==> config.mk <==
export PLATFORM = asap7
export DESIGN_NAME = ps2_keycode
export DESIGN_NICKNAME = d
export VERILOG_FILES = /design/src/rtl/ps2_kb_pkg.sv /design/src/rtl/ps2_frame_rx.sv /design/src/rtl/ps2_keycode.sv
export SDC_FILE = /design/constraint.sdc
export NUM_CORES = 1
export LEC_CHECK = 0
export BUFFER_PORTS_ARGS = -buffer_cell BUFx2_ASAP7_75t_R
export CAP_MARGIN = 40
export CORE_ASPECT_RATIO = 0.9
export CORE_MARGIN = 2
export CORE_UTILIZATION = 45
export CORNER = BC
export CTS_CLUSTER_SIZE = 30
export DETAILED_ROUTE_END_ITERATION = 8
export PLACE_DENSITY = 0.64
export SETUP_SLACK_MARGIN = 5.0
export SLEW_MARGIN = 0
export SYNTH_ARGS = -nofsm -noshare
export SYNTH_HDL_FRONTEND = slang
export SYNTH_SLANG_ARGS = --single-unit
==> constraint.sdc <==
# times in ps, capacitances in fF
create_clock -name Clk -period 570 [get_ports Clk]
set_input_delay 28.5 -clock Clk [delete_from_list [all_inputs] [get_ports Clk]]
set_output_delay 28.5 -clock Clk [all_outputs]
set_load 2 [all_outputs]
==> src/rtl/ps2_kb_pkg.sv <==
// Shared types and constants for the PS/2 keyboard receiver and set-2 to HID decoder.
package ps2_kb_pkg;

    typedef enum logic [1:0] {
        RX_IDLE,
        RX_DATA,
        RX_PARITY,
        RX_STOP
    } rx_state_t;

    localparam logic [7:0] PFX_EXT = 8'hE0;
    localparam logic [7:0] PFX_BRK = 8'hF0;

    localparam logic [7:0] HID_NONE  = 8'h00;
    localparam logic [7:0] HID_W     = 8'h1A;
    localparam logic [7:0] HID_S     = 8'h16;
    localparam logic [7:0] HID_A     = 8'h04;
    localparam logic [7:0] HID_D     = 8'h07;
    localparam logic [7:0] HID_SPACE = 8'h2C;
    localparam logic [7:0] HID_UP    = 8'h52;
    localparam logic [7:0] HID_DOWN  = 8'h51;
    localparam logic [7:0] HID_LEFT  = 8'h50;
    localparam logic [7:0] HID_RIGHT = 8'h4F;

    // HID_NONE doubles as "not mapped"; no real key maps to 8'h00.
    function automatic logic [7:0] set2_to_hid(input logic [7:0] code, input logic ext);
        logic [7:0] hid;
        hid = HID_NONE;
        if (ext) begin
            case (code)
                8'h75:   hid = HID_UP;
                8'h72:   hid = HID_DOWN;
                8'h6B:   hid = HID_LEFT;
                8'h74:   hid = HID_RIGHT;
                default: hid = HID_NONE;
            endcase
        end else begin
            case (code)
                8'h1D:   hid = HID_W;
                8'h1B:   hid = HID_S;
                8'h1C:   hid = HID_A;
                8'h23:   hid = HID_D;
                8'h29:   hid = HID_SPACE;
                default: hid = HID_NONE;
            endcase
        end
        return hid;
    endfunction

endpackage

==> src/rtl/ps2_frame_rx.sv <==
// PS/2 serial frame receiver: line synchronizers, start/data/parity/stop FSM and
// inactivity timeout. Strobes are combinational in the cycle the final edge is seen.
module ps2_frame_rx
    import ps2_kb_pkg::*;
#(
    parameter int TIMEOUT_CYCLES = 50000
) (
    input  logic       Clk,
    input  logic       Reset_n,
    input  logic       ps2_clk,
    input  logic       ps2_data,
    output logic [7:0] data_byte,
    output logic       byte_strobe,
    output logic       err_strobe
);

    localparam int TW = $clog2(TIMEOUT_CYCLES + 1);

    logic clk_s1, clk_s2, clk_prev;
    logic data_s1, data_s2;
    logic fall;

    rx_state_t state_q, state_d;
    logic [2:0]    bit_q, bit_d;
    logic [7:0]    shift_q, shift_d;
    logic          perr_q, perr_d;
    logic [TW-1:0] tmo_q, tmo_d;

    always_ff @(posedge Clk) begin
        if (!Reset_n) begin
            clk_s1   <= 1'b1;
            clk_s2   <= 1'b1;
            clk_prev <= 1'b1;
            data_s1  <= 1'b1;
            data_s2  <= 1'b1;
        end else begin
            clk_s1   <= ps2_clk;
            clk_s2   <= clk_s1;
            clk_prev <= clk_s2;
            data_s1  <= ps2_data;
            data_s2  <= data_s1;
        end
    end

    assign fall = clk_prev & ~clk_s2;

    always_ff @(posedge Clk) begin
        if (!Reset_n) begin
            state_q <= RX_IDLE;
            bit_q   <= '0;
            shift_q <= '0;
            perr_q  <= 1'b0;
            tmo_q   <= '0;
        end else begin
            state_q <= state_d;
            bit_q   <= bit_d;
            shift_q <= shift_d;
            perr_q  <= perr_d;
            tmo_q   <= tmo_d;
        end
    end

    always_comb begin
        state_d     = state_q;
        bit_d       = bit_q;
        shift_d     = shift_q;
        perr_d      = perr_q;
        tmo_d       = '0;
        byte_strobe = 1'b0;
        err_strobe  = 1'b0;

        if (fall) begin
            case (state_q)
                RX_IDLE: begin
                    if (!data_s2) begin
                        state_d = RX_DATA;
                        bit_d   = '0;
                    end
                end
                RX_DATA: begin
                    shift_d = {data_s2, shift_q[7:1]};
                    bit_d   = bit_q + 3'd1;
                    if (bit_q == 3'd7) state_d = RX_PARITY;
                end
                RX_PARITY: begin
                    // Odd parity: data plus parity bit must have an odd number of ones.
                    perr_d  = ~(^{data_s2, shift_q});
                    state_d = RX_STOP;
                end
                RX_STOP: begin
                    if (data_s2 && !perr_q) byte_strobe = 1'b1;
                    else                    err_strobe  = 1'b1;
                    state_d = RX_IDLE;
                end
                default: state_d = RX_IDLE;
            endcase
        end else if (state_q != RX_IDLE) begin
            if (tmo_q == TW'(TIMEOUT_CYCLES - 1)) begin
                state_d    = RX_IDLE;
                err_strobe = 1'b1;
            end else begin
                tmo_d = tmo_q + TW'(1);
            end
        end
    end

    assign data_byte = shift_q;

endmodule

==> src/rtl/ps2_keycode.sv <==
// PS/2 keyboard front end: turns set-2 make/break sequences into the HID code of
// the most recently pressed mapped key, with change and error pulses.
module ps2_keycode
    import ps2_kb_pkg::*;
#(
    parameter int TIMEOUT_CYCLES = 50000
) (
    input  logic       Clk,
    input  logic       Reset_n,
    input  logic       ps2_clk,
    input  logic       ps2_data,
    output logic [7:0] keycode,
    output logic       key_valid,
    output logic       frame_err
);

    logic [7:0] rx_byte;
    logic       rx_strobe;
    logic       rx_err;
    logic       ext_q, brk_q;
    logic [7:0] hid;

    ps2_frame_rx #(
        .TIMEOUT_CYCLES(TIMEOUT_CYCLES)
    ) u_rx (
        .Clk        (Clk),
        .Reset_n    (Reset_n),
        .ps2_clk    (ps2_clk),
        .ps2_data   (ps2_data),
        .data_byte  (rx_byte),
        .byte_strobe(rx_strobe),
        .err_strobe (rx_err)
    );

    assign hid = set2_to_hid(rx_byte, ext_q);

    always_ff @(posedge Clk) begin
        if (!Reset_n) begin
            keycode   <= HID_NONE;
            key_valid <= 1'b0;
            frame_err <= 1'b0;
            ext_q     <= 1'b0;
            brk_q     <= 1'b0;
        end else begin
            key_valid <= 1'b0;
            frame_err <= rx_err;
            if (rx_err) begin
                ext_q <= 1'b0;
                brk_q <= 1'b0;
            end else if (rx_strobe) begin
                if (rx_byte == PFX_EXT) begin
                    ext_q <= 1'b1;
                end else if (rx_byte == PFX_BRK) begin
                    brk_q <= 1'b1;
                end else begin
                    ext_q <= 1'b0;
                    brk_q <= 1'b0;
                    // Only the last-pressed key is tracked; releasing any other key is ignored.
                    if (hid != HID_NONE) begin
                        if (!brk_q && hid != keycode) begin
                            keycode   <= hid;
                            key_valid <= 1'b1;
                        end else if (brk_q && hid == keycode) begin
                            keycode   <= HID_NONE;
                            key_valid <= 1'b1;
                        end
                    end
                end
            end
        end
    end

endmodule
==> summary.md <==
| Metric | Value |
|---|---|
| Layout Utilization | `49.81%` |
| CTS tree | `built` |
| Delay-heaviest family, CP | `simple AND/OR/NAND/NOR gates` |
| ANT cells | `0` |
| Setup TNS | `0 ps` |
| Clock Latency Late Sink | `42 ps` |
| Final slew viol count | `0` |
| Vias per cell | `6.722` |
| Lkg Pwr | `28.09 nW` |
| Post-synthesis cell count | `roughly 320` |
| CTS clock-pin slew for the worst setup and hold paths | `32 ps` |
| CP Capture Type | `register` |
| Largest family of logic cells by synthesized area | `simple AND/OR/NAND/NOR gates` |
| Outcome | `finished, final reports clean` |
| Hold Path Class | `in -> reg` |
| IO Port Bufs | `12` |
| Fin Clk Skew | `roughly 5.1 ps` |
| Total Routing Usage GR | `4.202%` |
| Max cap viols | `0` |
| YS warnings | `1` |
| Critical path type | `reg -> reg` |
| Clk buf depth | `2` |
| XOR/XNOR Fraction of Synth Area | `6.473%` |
| Post-Synthesis Net Count | `about 330` |
| H-tree depth | `2` |
| Clock tree sinks | `46` |
| Final-report hold violation count | `0` |
| DP HPWL | `approximately 470 µm` |
| Crit path top cell by count | `AND5x1` |
| Total gr overflow | `0` |
| Compound-Gate Fraction of Synth Area | `16.33%` |
| Cell depth of the worst setup path | `8` |
| Number of buffers and inverters on the critical path | `1` |
| Fraction of registers with async set or reset after synthesis | `0%` |
| FMAX | `3.273 GHz` |
| Post-DP Area | `a little over 40 µm²` |
| Maximum VDD drop | `0.002013 V` |
| Hold Path Stages | `3` |
| Synth Register Bits | `46` |
| Simple-gate share of the synthesized area | `36.07%` |
| Pre-CTS setup slack | `267.3 ps` |
| Min cycle time layout | `305.5 ps` |
| CTS root buf | `BUFx2` |
| Die area | `180.7 µm²` |
| Synth area leader | `DFFHQNx1` |
| # nets final | `328` |
| Initial DRC count | `between 80 and 90` |
| Final Cell Area | `42.53 µm²` |
| Sequential area share after synthesis | `33.45%` |
| Synth Flop Type | `DFFHQNx1` |
| Syn-to-layout area delta | `6.073%` |
| Final setup vio count | `0` |
| Largest net degree at the start of global routing | `34` |
| Chip width | `around 14 µm` |
| First-pass GRT wire length | `around 1000 µm` |
| Routed Wire Length | `630 µm` |
| Post-cts repair resize count | `0` |
| Share of the clock period used by the worst path | `53.60%` |
| Antenna-violating nets left | `0` |
| Synth top area cells | `DFFHQNx1 (33%), NAND2x1 (8.3%), AND3x1 (6.8%)` |
| Worst path max stage delay | `67 ps` |
| Wire length per cell | `1.620 µm` |
| Final WS setup | `around 260 ps` |
| Slew headroom | `71.63%` |
| WP data required | `603 ps` |
| Number of core rows | `32` |
| Reg2Reg Depth | `8` |
| Vias | `2,615` |
| Initial Util | `46.96%` |
| Crit path DAT | `338 ps` |
| IO Pins | `14` |
| Vias in the first global route | `2,286` |
| Synthesized-area fraction occupied by adder cells | `0%` |
| Core area | `85.38 µm²` |
| DRC Markers | `0` |
| GPL Wtd Cong | `0.5493` |
| Yosys top cell area share | `between 30% and 40%` |
| Max FO, Critical Path | `10` |
| Die height | `12.95 µm` |
| Drt pass-1 iters | `4` |
| Slew of the pin with the lowest slew margin | `90.78 ps` |
| Yosys cell types | `36` |
| Mapped cell area | `40.10 µm²` |
| Worst path slowest cell | `DFFHQNx1` |
| Syn_area_per_cell | `0.1241 µm²` |
| Share of layout cells above drive strength 1 | `28.31%` |
| RSZ-0062 raised after global routing | `false` |
| Clock buffer count from CTS | `5` |
| Worst setup SP type | `register` |
| Pwr/cell area | `5822 mW/mm²` |
| CP Cell Sequence | `INVx1 > AND5x1 > AND3x1 > OR2x2 > XNOR2x2 > AND5x1 > AND2x4 > AO221x1` |
==> routing by layer <==
| metal | track usage (%) | share of wire, % | wire, µm | vias up |
|---|---|---|---|---|
| M7 | 0 | 0 | 0 | - |
| M6 | 0 | 0 | 0 | 0 |
| M5 | 0.7245 | 1.6 | 10 | 0 |
| M4 | 1.411 | 6.7 | 42 | 9 |
| M3 | 7.320 | 44 | 276 | 109 |
| M2 | 11.02 | 48 | 302 | 1380 |
| M1 | - | - | - | 1117 |
==> worst min-delay path, cell delays in order <==
cell and delay (ps):
BUFx2 10, BUFx2 12, OR2x2 15
==> cells in the mapped netlist, drive strengths merged, types with 3 or more instances <==
cell and n:
OR4 7, AO21 11, XOR2 3, INV 32, OR5 5, AO221 8
NAND3 3, AND3 31, AOI21 5, NOR2 6, DFFHQN 46, AND5 4
OA211 11, OA21 6, NAND2 38, OR3 22, AND4 7, OR2 12
AND2 18, OAI21 4, XNOR2 13, BUF 20, AOI22 7
==> layout make-up <==
type / count / area [µm²]
inverters: 32 / 1.429
tie cells: 1 / 0.04374
repair buffers: 14 / 1.021
well taps: 64 / 1.866
flip-flops and latches: 46 / 13.41
clock buffers: 8 / 1.152
fillers: 441 / 42.85
multi-input cells: 224 / 23.61
==> worst paths after layout <==
| path | to | slack, ps | from |
|---|---|---|---|
| worst max-delay path | keycode[3] | 264 | u_rx.data_byte[1] |
| worst min-delay path | u_rx.clk_s1 | 10 | ps2_clk |
| worst max register to register | keycode[3] | 264 | u_rx.data_byte[1] |
| worst min register to register | u_rx.data_s2 | 32 | u_rx.data_s1 |
==> state kept, by name, indices dropped and copies added (netlist names) <==
signal          count
u_rx.clk_prev       1
frame_err           1
u_rx.bit_q          3
key_valid           1
u_rx.data_s2        1
u_rx.data_byte      8
brk_q               1
u_rx.state_q        2
keycode             7
u_rx.clk_s1         1
u_rx.clk_s2         1
u_rx.perr_q         1
ext_q               1
u_rx.data_s1        1
u_rx.tmo_q         16
==> timing repair <==
item,in CTS,in global routing
setup buffers,0,0
hold buffers,2,0
endpoints found under the hold margin,2,0
endpoints found under the setup margin,0,0
==> layout by cell type (no fill, tap or decap) <==
cell type / n
BUFx2: 19
OR3x1: 17
BUFx24: 1
AND2x4: 2
NAND3x1: 3
AOI22x1: 7
OA211x2: 11
AND4x1: 7
OR4x2: 2
NOR2x1: 6
OA21x2: 6
AOI211x1: 1
AO22x1: 1
INVx1: 31
AO221x1: 8
BUFx12: 1
INVx3: 1
XOR2x2: 3
AND2x2: 16
OR2x2: 7
TIELOx1: 1
OR3x4: 1
BUFx4f: 1
OR5x1: 5
XNOR2x1: 2
AO21x1: 11
OAI21x1: 4
XNOR2x2: 11
OR2x4: 5
AND5x1: 4
OR4x1: 5
OR3x2: 4
AND3x1: 31
AOI21x1: 5
DFFHQNx1: 46
NAND2x1: 38
OA22x2: 1
==> where the power goes <==
group          leakage [nW]  internal [mW]  total, mW  switching, mW
Combinational          19.7         0.0119     0.0290         0.0172
Sequential             7.43          0.124      0.126        0.00218
Clock                 0.989         0.0514     0.0921         0.0406
Total                  28.1          0.188      0.248         0.0600
==> cells by family after synthesis <==
kind of cell    Yosys count
compound gates           55
flops                    46
other cells               1
xor+xnor                 16
simple gates            153
buf+inv                  52
==> per-stage QoR <==
stage	power, mW	hold WS [ps]	instances
floorplan	0.1582	30.38	323
global placement	0.1600	30.42	379
detailed placement	0.1603	30.74	379
CTS	0.2494	8.156	389
global route	0.2542	6.327	389
finish	0.2476	9.717	389
Power figures use the tool's default switching activity.
